--- src/rtl/aim_noc_switch_allocator.sv ---
// 5x5 wormhole switch allocator: per-output round-robin locks held from head to tail flit.
// Define AIM_NOC_ALLOC_WATCHDOG_EN to add per-output stall watchdogs that force-release locks.
module aim_noc_switch_allocator #(
  parameter int unsigned WDOG_W = 8
) (
  input  logic        clk,
  input  logic        reset,
  input  logic [4:0]  req_valid,
  input  logic [14:0] req_port,
  input  logic [4:0]  req_tail,
  input  logic [4:0]  out_ready,
  output logic [4:0]  in_ready,
  output logic [4:0]  out_valid,
  output logic [14:0] xbar_sel,
  output logic        err_flag,
  output logic        wdog_flag
);

  localparam int unsigned NumPorts = 5;

  logic [4:0] owned_q, owned_d;
  logic [2:0] owner_q  [NumPorts];
  logic [2:0] owner_d  [NumPorts];
  logic [2:0] rr_ptr_q [NumPorts];
  logic [2:0] rr_ptr_d [NumPorts];
  logic       err_q, err_d;

`ifdef AIM_NOC_ALLOC_WATCHDOG_EN
  logic [WDOG_W-1:0] wdog_cnt_q [NumPorts];
  logic [WDOG_W-1:0] wdog_cnt_d [NumPorts];
  logic              wdog_q, wdog_d;
`else
  logic unused_wdog_w;
  assign unused_wdog_w = ^WDOG_W;
`endif

  logic [2:0] port_sel  [NumPorts];
  logic [4:0] illegal;
  logic [4:0] owns_any;
  logic [4:0] eligible  [NumPorts];
  logic [4:0] grant_vld;
  logic [2:0] grant_idx [NumPorts];
  logic [4:0] xfer;
  logic [4:0] tail_xfer;

  // Request decode and the "already owns an output" mask.
  always_comb begin
    illegal  = '0;
    owns_any = '0;
    for (int i = 0; i < NumPorts; i++) begin
      port_sel[i] = req_port[3*i +: 3];
      illegal[i]  = req_valid[i] && (port_sel[i] > 3'd4);
    end
    for (int o = 0; o < NumPorts; o++) begin
      for (int i = 0; i < NumPorts; i++) begin
        if (owned_q[o] && (owner_q[o] == 3'(i))) begin
          owns_any[i] = 1'b1;
        end
      end
    end
    for (int o = 0; o < NumPorts; o++) begin
      eligible[o] = '0;
      for (int i = 0; i < NumPorts; i++) begin
        eligible[o][i] = req_valid[i] && (port_sel[i] == 3'(o)) && !owns_any[i];
      end
    end
  end

  // Round-robin search from rr_ptr upward, wrapping 4 -> 0; only free outputs arbitrate.
  always_comb begin
    int idx;
    idx = 0;
    for (int o = 0; o < NumPorts; o++) begin
      grant_vld[o] = 1'b0;
      grant_idx[o] = 3'd0;
      if (!owned_q[o]) begin
        for (int k = 0; k < NumPorts; k++) begin
          idx = int'(rr_ptr_q[o]) + k;
          if (idx >= NumPorts) begin
            idx = idx - NumPorts;
          end
          if (!grant_vld[o] && eligible[o][idx]) begin
            grant_vld[o] = 1'b1;
            grant_idx[o] = 3'(idx);
          end
        end
      end
    end
  end

  always_comb begin
    for (int o = 0; o < NumPorts; o++) begin
      xfer[o]      = owned_q[o] && req_valid[owner_q[o]] && out_ready[o];
      tail_xfer[o] = xfer[o] && req_tail[owner_q[o]];
    end
  end

  always_comb begin
    owned_d = owned_q;
    err_d   = err_q | (|illegal);
`ifdef AIM_NOC_ALLOC_WATCHDOG_EN
    wdog_d  = wdog_q;
`endif
    for (int o = 0; o < NumPorts; o++) begin
      owner_d[o]  = owner_q[o];
      rr_ptr_d[o] = rr_ptr_q[o];
`ifdef AIM_NOC_ALLOC_WATCHDOG_EN
      wdog_cnt_d[o] = wdog_cnt_q[o];
`endif
      if (owned_q[o]) begin
        // The freed output sits out one cycle, giving the inter-packet bubble.
        if (tail_xfer[o]) begin
          owned_d[o] = 1'b0;
        end
`ifdef AIM_NOC_ALLOC_WATCHDOG_EN
        if (xfer[o]) begin
          wdog_cnt_d[o] = '0;
        end else if (wdog_cnt_q[o] == {WDOG_W{1'b1}}) begin
          owned_d[o]    = 1'b0;
          wdog_cnt_d[o] = '0;
          wdog_d        = 1'b1;
        end else begin
          wdog_cnt_d[o] = wdog_cnt_q[o] + 1'b1;
        end
`endif
      end else if (grant_vld[o]) begin
        owned_d[o]  = 1'b1;
        owner_d[o]  = grant_idx[o];
        rr_ptr_d[o] = (grant_idx[o] == 3'd4) ? 3'd0 : grant_idx[o] + 3'd1;
`ifdef AIM_NOC_ALLOC_WATCHDOG_EN
        wdog_cnt_d[o] = '0;
`endif
      end
    end
  end

  always_ff @(posedge clk) begin
    if (reset) begin
      owned_q <= '0;
      err_q   <= 1'b0;
      for (int o = 0; o < NumPorts; o++) begin
        owner_q[o]  <= 3'd0;
        rr_ptr_q[o] <= 3'd0;
`ifdef AIM_NOC_ALLOC_WATCHDOG_EN
        wdog_cnt_q[o] <= '0;
`endif
      end
`ifdef AIM_NOC_ALLOC_WATCHDOG_EN
      wdog_q <= 1'b0;
`endif
    end else begin
      owned_q <= owned_d;
      err_q   <= err_d;
      for (int o = 0; o < NumPorts; o++) begin
        owner_q[o]  <= owner_d[o];
        rr_ptr_q[o] <= rr_ptr_d[o];
`ifdef AIM_NOC_ALLOC_WATCHDOG_EN
        wdog_cnt_q[o] <= wdog_cnt_d[o];
`endif
      end
`ifdef AIM_NOC_ALLOC_WATCHDOG_EN
      wdog_q <= wdog_d;
`endif
    end
  end

  // Crossbar controls follow the lock combinationally; forced idle while reset is high.
  always_comb begin
    in_ready  = '0;
    out_valid = '0;
    xbar_sel  = '1;
    if (!reset) begin
      for (int o = 0; o < NumPorts; o++) begin
        if (owned_q[o]) begin
          out_valid[o]           = req_valid[owner_q[o]];
          in_ready[owner_q[o]]   = out_ready[o];
          xbar_sel[3*o +: 3]     = owner_q[o];
        end
      end
    end
  end

  assign err_flag = err_q;
`ifdef AIM_NOC_ALLOC_WATCHDOG_EN
  assign wdog_flag = wdog_q;
`else
  assign wdog_flag = 1'b0;
`endif

endmodule

--- config.mk ---
export PLATFORM = asap7
export DESIGN_NAME = aim_noc_switch_allocator
export DESIGN_NICKNAME = d
export VERILOG_FILES = /design/src/rtl/aim_noc_switch_allocator.sv
export SDC_FILE = /design/constraint.sdc
export NUM_CORES = 1
export LEC_CHECK = 0
export ABC_AREA = 0
export BUFFER_PORTS_ARGS = -buffer_cell BUFx2_ASAP7_75t_R
export CORE_MARGIN = 1.5
export CORE_UTILIZATION = 65
export CORNER = BC
export CTS_CLUSTER_DIAMETER = 10
export DETAILED_ROUTE_END_ITERATION = 10
export HOLD_SLACK_MARGIN = 8.0
export PLACE_DENSITY = 0.87
export REMOVE_ABC_BUFFERS = 1
export SLEW_MARGIN = 25
export SYNTH_ARGS = -nofsm -noshare
export SYNTH_HDL_FRONTEND = slang
export SYNTH_SLANG_ARGS = --single-unit
--- constraint.sdc ---
# times in ps, capacitances in fF
create_clock -name clk -period 960 [get_ports clk]
set_clock_uncertainty 5 [all_clocks]
set_input_delay 240 -clock clk [delete_from_list [all_inputs] [get_ports clk]]
set_output_delay 240 -clock clk [all_outputs]
set_load 0.5 [all_outputs]
==> results of run 1 <==
## sequential cells by signal, indices dropped and copies added (netlist names)
| name | count |
|---|---|
| err_flag | 1 |
| owned_q | 5 |
| owner_q | 15 |
| rr_ptr_q | 15 |
## worst paths after layout
kind / endpoint / from
max: in_ready[0] / reset
min: owner_q[0][8]$_SDFFE_PP0P_ / owner_q[0][8]$_SDFFE_PP0P_
max reg2reg: owner_q[0][14]$_SDFFE_PP0P_ / owner_q[0][4]$_SDFFE_PP0P_
min reg2reg: owner_q[0][8]$_SDFFE_PP0P_ / owner_q[0][8]$_SDFFE_PP0P_
## metrics by stage
stage	utilization [%]	cells
floorplan	-	929
global placement	67.6	1078
detailed placement	67.6	1078
CTS	68.4	1086
global route	68.4	1086
finish	68.4	1086
## worst register-to-register path, stage by stage, from the launching register on
cell and delay, ps:
DFFHQNx1 70, INVx1 33, OR4x1 39, AND4x1 59, AO33x2 61, AO222x2 30
OAI22x1 34, AND5x1 45, AO32x1 22, AO221x1 24, OR2x2 15, OA211x2 19
## placed cells by master (no fill, tap or decap), types with 3 or more instances in the layout
cell / n
AND5x1: 12
NOR3x1: 6
NAND2x1: 82
AO211x2: 3
AO21x1: 87
AOI22x1: 4
AO33x2: 4
OA211x2: 53
AO22x1: 4
XNOR2x2: 9
OR3x2: 4
NOR2x1: 52
AOI21x1: 16
AO31x2: 11
OA33x2: 3
OA31x2: 8
AO221x1: 25
OAI22x1: 4
AND3x1: 79
OR5x1: 6
OR4x1: 23
NAND3x1: 8
OR3x1: 45
BUFx4: 5
AO32x1: 19
OAI21x1: 11
OA21x2: 47
AOI211x1: 4
OR2x2: 26
AND4x1: 47
BUFx2: 57
DFFHQNx1: 36
AOI221x1: 9
INVx3: 3
AND2x2: 79
INVx1: 84
## synthesized netlist by cell type (11+ instances only)
cell type  number  area [sq um]
NAND2x1        82          7.17
AOI21x1        16          1.87
OR3x1          45          3.94
INVx1          84          3.67
OR2x2          26          2.27
OA211x2        53          6.18
AND5x1         12          1.40
AND4x1         47          4.80
OAI21x1        11          1.28
OR4x1          23          2.35
BUFx2          44          3.21
OA21x2         47          4.80
NOR2x1         52          4.55
AO21x1         87          7.61
AO32x1         19          2.22
AO221x1        25          3.65
DFFHQNx1       36          10.5
AO31x2         11          2.57
AND2x2         79          6.91
BUFx3          11         0.962
AND3x1         79          6.91
## layer usage
| metal | global-route usage, % | vias up | part of all wire (%) | wire, um |
|---|---|---|---|---|
| M1 | - | 3713 | - | - |
| M2 | 30.8 | 5286 | 33 | 920 |
| M3 | 25.6 | 1083 | 48 | 1310 |
| M4 | 3.66 | 73 | 17 | 469 |
| M5 | 1.59 | 0 | 1.7 | 48 |
| M6 | 0 | 0 | 0 | 0 |
| M7 | 0 | - | 0 | 0 |
## power by group
| part | switching [mW] | total (mW) | internal, mW |
|---|---|---|---|
| combinational | 0.393 | 0.743 | 0.350 |
| clock | 0.0222 | 0.0560 | 0.0339 |
| sequential | 0.0668 | 0.161 | 0.0945 |
| total | 0.482 | 0.960 | 0.478 |
## cell type report
type	instances	area share [%]
inverters	90	3.83
multi-input cells	802	78.9
clock buffers	7	1.10
clock inverters	1	0.0676
flip-flops and latches	36	9.74
tie cells	1	0.0406
repair buffers	57	3.85
well taps	92	2.49
## cells by family (layout without fill, tap and decap cells)
| family | count (synthesis) | in the layout | share of synthesized area, % |
|---|---|---|---|
| buffers and inverters | 154 | 155 | 9.11 |
| AO/OA/AOI/OAI | 316 | 316 | 36.7 |
| XOR/XNOR | 10 | 10 | 1.53 |
| flip-flops | 36 | 36 | 9.98 |
| other | 1 | 1 | 0.0416 |
| adder cells (fa/ha/maj) | 1 | 1 | 0.125 |
| AND/OR/NAND/NOR | 475 | 475 | 42.5 |
==> impl_metrics.ini, run 1 <==
[global_route]
track_usage_pct = 12.8
grt-ovfl-total = 0
grt_max_degree = 33
grt_pass1_vias = 8657
grt_pass1_wl_mm = 4.28

[finish]
ff_latch_area_sq_um = 10.5
num-fill-cells = 893
stdcell_area_sq_um = 108
drive_gt1_share_pct = 33.2
area_growth_pct = 2.51
multi_input_area_sq_um = 85.0
n_antenna_cell = 0
fin_nets = 1025

[sta]
setup_viol = 0
maxSlewViolCount = 0
timing.final.ws_setup_ps = 274
rsz0062_at_grt = false
setup_tns_ps = 0
finalHoldViolCount = 0
fmax_mhz = 1460
relSlewSlack_pct = 51.3
whs_ps = 61.7
fin_crit_sh_pct = 71.5
tightest_slew_ps = 156
period_needed_ps = 686

[routing]
first_pass_iters = 4
routed_wl_mm = 2.75
ant_nets = 0
vias_per_cell = 9.35
drc = 0
wire_per_inst_um = 2.53
via_count = 10200
drt-initial-drc-count = 374

[clocking]
cts_tree = done
cts.reportedPaths.clkPinSlew_ps = 19
cts_max_path_buffers = 2
cts-hold-fix-buffers = 0
root_buffer = BUFx4
cts_buffers = 5
post_cts.repair.setup_buffers = 0
numClockSinks = 36
insertion_delay_ps = 43
ctsResizeCount = 0
htreeDepth = 2

[placement]
gp_congestion = 0.617
place_hpwl_mm = 2.09
port_buffers = 57
post-place-ws_ps = 278
postPlaceCellArea_sq_um = 107

[floorplan]
die-area_sq_um = 247
die_x_um = 15.7
fp.dieH_um = 15.7
ios = 59
core-area_sq_um = 158
initial_core_util_pct = 66.7
num_rows = 46

[critical_path]
reg2regPathDepth = 11
ff2ff_setup_slack_ps = 495
cp_num_buf_inv = 3
end_kind = primary output
cpMostUsedCell = BUFx2
path_cells = BUFx2, INVx1, OA211x2, BUFx2
cp_slowest_cell = INVx1
cp_max_fo = 32
path_depth = 4
cp_slowest_stage_delay_ps = 78
critPathLaunchType = primary input
path_class = in2out
crit_family = buffers and inverters
arrival_ps = 441
cp.required_ps = 715

[logic_synthesis]
ys_ff_latch = 36
yosysSeqAreaShare_pct = 9.98
async_flop_share_pct = 0
yosysWarnings = 3
synth_cell_types = 52
syn_area_per_cell_sq_um = 0.106
synth_flop_cell = DFFHQNx1
synth_area_sq_um = 105
syn-instance-count = 993

[pwr]
p_total_mw = 0.960
p_per_area_nw_per_um2 = 8910
peakVddDrop_uv = 2710
power.leakage_nw = 75.5

[min_path]
hold_depth = 1
hold_class = reg2reg

[outcome]
outcome = complete, no violations

[run]
maxCapViolations = 0
No activity file was read; power rests on OpenSTA's default activity.
==> inputs of run 2 (changes only) <==
--- a/config.mk
+++ b/config.mk
@@ -8,12 +8,12 @@
 export ABC_AREA = 0
 export BUFFER_PORTS_ARGS = -buffer_cell BUFx2_ASAP7_75t_R
 export CORE_MARGIN = 1.5
-export CORE_UTILIZATION = 65
+export CORE_UTILIZATION = 56
 export CORNER = BC
 export CTS_CLUSTER_DIAMETER = 10
 export DETAILED_ROUTE_END_ITERATION = 10
 export HOLD_SLACK_MARGIN = 8.0
-export PLACE_DENSITY = 0.87
+export PLACE_DENSITY = 0.8
 export REMOVE_ABC_BUFFERS = 1
 export SLEW_MARGIN = 25
 export SYNTH_ARGS = -nofsm -noshare
==> constraint.sdc (replaced) <==
# times in ps, capacitances in fF
create_clock -name clk -period 560 [get_ports clk]
set_clock_uncertainty 5 [all_clocks]
set_input_delay 140 -clock clk [delete_from_list [all_inputs] [get_ports clk]]
set_output_delay 140 -clock clk [all_outputs]
set_load 0.5 [all_outputs]
==> run 2 against run 1 <==
Utilization shrank 9.9 points. Clock-buffer cell count is the same. Via count decreased by 1.2%. Clock power rose by 22%. Combinational power is 71% higher. Total power increased by 68%. Critical path depth rose by 5. Register-to-register slack got worse by 360 ps. First-iteration DRC count is 3.2% higher. Critical endpoint is now in_ready[1]. Largest cell class unchanged. Largest power group unchanged.
==> impl_metrics.ini, run 2 (synthesis gave the netlist of run 1 again) <==
[sta]
period_needed_ps = 448
setup_viol = 0
fin_crit_sh_pct = 80.0
relSlewSlack_pct = 58.9
tightest_slew_ps = 132
rsz0062_at_grt = false
fmax_mhz = 2230
finalHoldViolCount = 0
maxSlewViolCount = 0
setup_tns_ps = 0

[clocking]
cts.reportedPaths.clkPinSlew_ps = 21
cts_tree = done
cts_max_path_buffers = 2
ctsResizeCount = 0
htreeDepth = 2
cts_buffers = 5
root_buffer = BUFx4
insertion_delay_ps = 43
numClockSinks = 36
post_cts.repair.setup_buffers = 0
cts-hold-fix-buffers = 0

[floorplan]
die_x_um = 16.7
core-area_sq_um = 184
initial_core_util_pct = 57.0
num_rows = 50
die-area_sq_um = 279
ios = 59
fp.dieH_um = 16.7

[finish]
area_growth_pct = 2.56
drive_gt1_share_pct = 33.4
n_antenna_cell = 0
num-fill-cells = 1055
reg_top3 = owner_q x15, rr_ptr_q x15, owned_q x5
fin_nets = 1028
layout_common_cells = 87 x AO21x1, 84 x INVx1, 82 x NAND2x1
final_common_cell = AO21x1
fin_util_pct = 58.5
stdcell_count = 1097

[global_route]
grt_pass1_wl_mm = 4.24
grt-ovfl-total = 0
grt_max_degree = 27
grt_pass1_vias = 8536
track_usage_pct = 11.2

[routing]
wl_m3_mm = 1.34
via_count = 10000
vias_per_cell = 9.15
first_pass_iters = 6
wirelength_m2_um = 924
drc = 0
ant_nets = 0
m4_length_um = 391
wire_per_inst_um = 2.52
drt-initial-drc-count = 386
routed_wl_mm = 2.76

[min_path]
hold_depth = 1
hold_class = reg2reg
hold_start = owner_q[0][8]$_SDFFE_PP0P_

[pwr]
power.leakage_nw = 75.2
p_per_area_nw_per_um2 = 14900
peakVddDrop_uv = 4010

[critical_path]
path_class = reg2out
arrival_ps = 303
reg2regPathDepth = 12
r2r_start = owner_q[0][4]$_SDFFE_PP0P_
cp.required_ps = 415
end_kind = primary output
cp_max_fo = 12
critPathLaunchType = flop
crit_start = owner_q[0][4]$_SDFFE_PP0P_

[run]
maxCapViolations = 0

[placement]
dp_cells = 1089
place_hpwl_mm = 2.12
port_buffers = 57
gp_congestion = 0.611

[outcome]
outcome = complete, no violations
## run 2: metal layers
| metal | up-vias | share of wire (%) | GRT usage, % |
|---|---|---|---|
| M4 | 111 | 14 | 1.64 |
| M1 | 3719 | - | - |
| M7 | - | 0 | 0 |
| M5 | 4 | 3.5 | 2.28 |
| M2 | 5255 | 33 | 26.5 |
| M3 | 946 | 49 | 23.6 |
| M6 | 0 | 0.22 | 0 |
## run 2: metrics by stage
stage          instance area (sq um)  worst slack (ps)  hold WS [ps]  power [mW]
6_report                         108               112          64.2        1.61
5_1_grt                          108               105          65.7        1.66
4_1_cts                          108               113          62.8        1.59
3_5_place_dp                     107               109          62.1        1.53
3_3_place_gp                     107               113          62.6        1.52
2_1_floorplan                   99.7               148          54.1        1.37
## run 2: cell type report
class	instances	area [sq um]	area share, %
multi-input cells	802	85.0	78.8
flip-flops and latches	36	10.5	9.73
repair buffers	60	4.42	4.10
inverters	90	4.13	3.83
well taps	100	2.92	2.70
clock buffers	7	0.744	0.689
clock inverters	1	0.0729	0.0676
tie cells	1	0.0437	0.0406
## run 2: path summary, 6_finish.rpt
kind / to / slack [ps]
max: in_ready[1] / 112
min: owner_q[0][8]$_SDFFE_PP0P_ / 64
max reg2reg: owner_q[0][14]$_SDFFE_PP0P_ / 137
min reg2reg: owner_q[0][8]$_SDFFE_PP0P_ / 64
## run 2: report_power, final
part	leakage [nW]	switching, mW	internal (mW)
clock	0.603	0.0372	0.0310
combinational	68.8	0.665	0.602
sequential	5.82	0.115	0.162
total	75.2	0.817	0.795
## run 2: worst max-delay path, cell delays in order, from the launching register on
cell and delay, ps:
DFFHQNx1 70, INVx1 32, OR4x1 38, NAND2x1 12, OA21x2 17, NAND2x1 5
OA211x2 25, OR3x1 20, OA211x2 25, BUFx2 14
==> inputs of run 3 (changes only) <==
==> constraint.sdc (replaced) <==
# times in ps, capacitances in fF
create_clock -name clk -period 398 [get_ports clk]
set_clock_uncertainty 5 [all_clocks]
set_input_delay 99.5 -clock clk [delete_from_list [all_inputs] [get_ports clk]]
set_output_delay 99.5 -clock clk [all_outputs]
set_load 0.5 [all_outputs]
==> run 3 against run 2 <==
Sequential power rose by 13%. Sequential share of layout area down 0.38 points. Flip-flop and latch count unchanged. Critical path depth grew 2. Via count increased by 1.4%. Register-to-register slack lost 120 ps. Worst setup slack worse by 100 ps. Largest cell class unchanged. Largest power group unchanged.
==> impl_metrics.ini, run 3 (synthesis gave the netlist of run 1 again) <==
[finish]
layout_common_cells = 87 x AO21x1, 84 x INVx1, 82 x NAND2x1
area_growth_pct = 6.92
fin_nets = 1079
drive_gt1_share_pct = 36.7
reg_top3 = owner_q x15, rr_ptr_q x15, owned_q x5
stdcell_area_sq_um = 112
fin_util_pct = 61.0
num-fill-cells = 1026
n_antenna_cell = 0
final_common_cell = AO21x1

[global_route]
grt_pass1_vias = 8808
grt_pass1_wl_mm = 4.43
track_usage_pct = 11.7
grt-ovfl-total = 0
grt_max_degree = 24

[floorplan]
die_x_um = 16.7
initial_core_util_pct = 57.0
core-area_sq_um = 184
fp.dieH_um = 16.7
ios = 59
die-area_sq_um = 279
num_rows = 50

[routing]
routed_wl_mm = 2.86
drt-initial-drc-count = 423
vias_per_cell = 8.87
first_pass_iters = 7
ant_nets = 0
wire_per_inst_um = 2.49
via_count = 10200
drc = 0

[pwr]
pwr-share-comb_pct = 82.8
p_total_mw = 2.36
internal_power_mw = 1.20
peakVddDrop_uv = 5170
switchingPower_mw = 1.17
power_frac_clock_pct = 3.9
p_sw_share_pct = 49.4
power.leakage_nw = 80.7
p_per_area_nw_per_um2 = 21000
seqPwrFrac_pct = 13.3

[clocking]
numClockSinks = 36
htreeDepth = 2
cts_buffers = 5
ctsResizeCount = 0
cts-hold-fix-buffers = 0
cts.reportedPaths.clkPinSlew_ps = 18
cts_tree = done
cts_max_path_buffers = 2
root_buffer = BUFx4
insertion_delay_ps = 43
post_cts.repair.setup_buffers = 0

[critical_path]
cp_slowest_stage_delay_ps = 61
arrival_ps = 286
r2r_end = rr_ptr_q[0][0]$_SDFFE_PP0P_
critPathLaunchType = flop
cp_max_fo = 10
end_kind = primary output
path_class = reg2out
r2r_start = owner_q[0][8]$_SDFFE_PP0P_
cp_slowest_cell = DFFHQNx2
reg2regPathDepth = 12
path_cells = OR4x1, AND4x1, INVx1, OA211x2, INVx1, OA211x2, INVx1, OA211x2, INVx1, OA211x2, BUFx2
ff2ff_setup_slack_ps = 13
cp.required_ps = 294

[sta]
fmax_mhz = 2560
whs_ps = 49.1
rsz0062_at_grt = false
relSlewSlack_pct = 73.8
setup_viol = 0
fin_crit_sh_pct = 98.0
finalHoldViolCount = 0
tightest_slew_ps = 83.9
maxSlewViolCount = 0
period_needed_ps = 390
timing.final.ws_setup_ps = 7.81

[min_path]
hold_class = reg2reg
hold_start = rr_ptr_q[0][14]$_SDFFE_PP0P_
min_to = rr_ptr_q[0][14]$_SDFFE_PP0P_
hold_depth = 2

[run]
maxCapViolations = 0

[outcome]
outcome = complete, no violations

[placement]
post-place-ws_ps = 13.1
postPlaceCellArea_sq_um = 112
gp_congestion = 0.630
place_hpwl_mm = 2.27
port_buffers = 57
==> run 3: stage by stage <==
stage / setup TNS (ps) / std cells
finish: 0 / 1147
detailed placement: 0 / 1140
global placement: 0 / 1140
global route: 0 / 1147
floorplan: -29.4 / 929
CTS: 0 / 1147
==> run 3: power by group through the flow <==
| stage | Sequential, mW | Combinational (mW) | Clock (mW) |
|---|---|---|---|
| after global placement | 0.316 | 1.91 | 0 |
| after floorplan | 0.366 | 1.56 | 0 |
| after global routing | 0.317 | 2.02 | 0.0955 |
| final | 0.314 | 1.96 | 0.0929 |
| after detailed placement | 0.317 | 1.93 | 0 |
| after CTS | 0.312 | 1.93 | 0.0914 |
==> run 3: worst max path at each step <==
stage                                           from                           to  depth (start not counted)
final                          owned_q[1]$_SDFF_PP0_                  in_ready[3]                         11
after global routing           owned_q[1]$_SDFF_PP0_                  in_ready[3]                         11
after floorplan           owner_q[0][4]$_SDFFE_PP0P_  owner_q[0][14]$_SDFFE_PP0P_                         11
after detailed placement                req_valid[2]  rr_ptr_q[0][0]$_SDFFE_PP0P_                         11
after global placement                  req_valid[2]  rr_ptr_q[0][1]$_SDFFE_PP0P_                         11
after CTS                      owned_q[1]$_SDFF_PP0_                  in_ready[3]                         11
==> run 3: metal layers <==
metal | vias up | GRT usage (%) | wire length [um]
M7 | - | 0 | 0
M6 | 0 | 0 | 1
M5 | 2 | 2.47 | 86
M4 | 95 | 1.89 | 405
M3 | 967 | 25.0 | 1440
M2 | 5290 | 26.9 | 925
M1 | 3820 | - | -
==> run 3: cell type report <==
type	instances	area [sq um]	area share [%]
timing repair buffer	111	9.05	8.05
tap	100	2.92	2.59
multi-input combinational	802	85.0	75.6
clock buffer	7	0.744	0.661
tie	1	0.0437	0.0389
inverter	90	4.13	3.67
sequential	36	10.5	9.35
==> run 3: worst max-delay path, delay by kind of cell, from the launching register on <==
family | cells | cell delay, ps
AND/OR/NAND/NOR | 2 | 59
buffers and inverters | 5 | 35
AO/OA/AOI/OAI | 4 | 87
flip-flops | 1 | 61
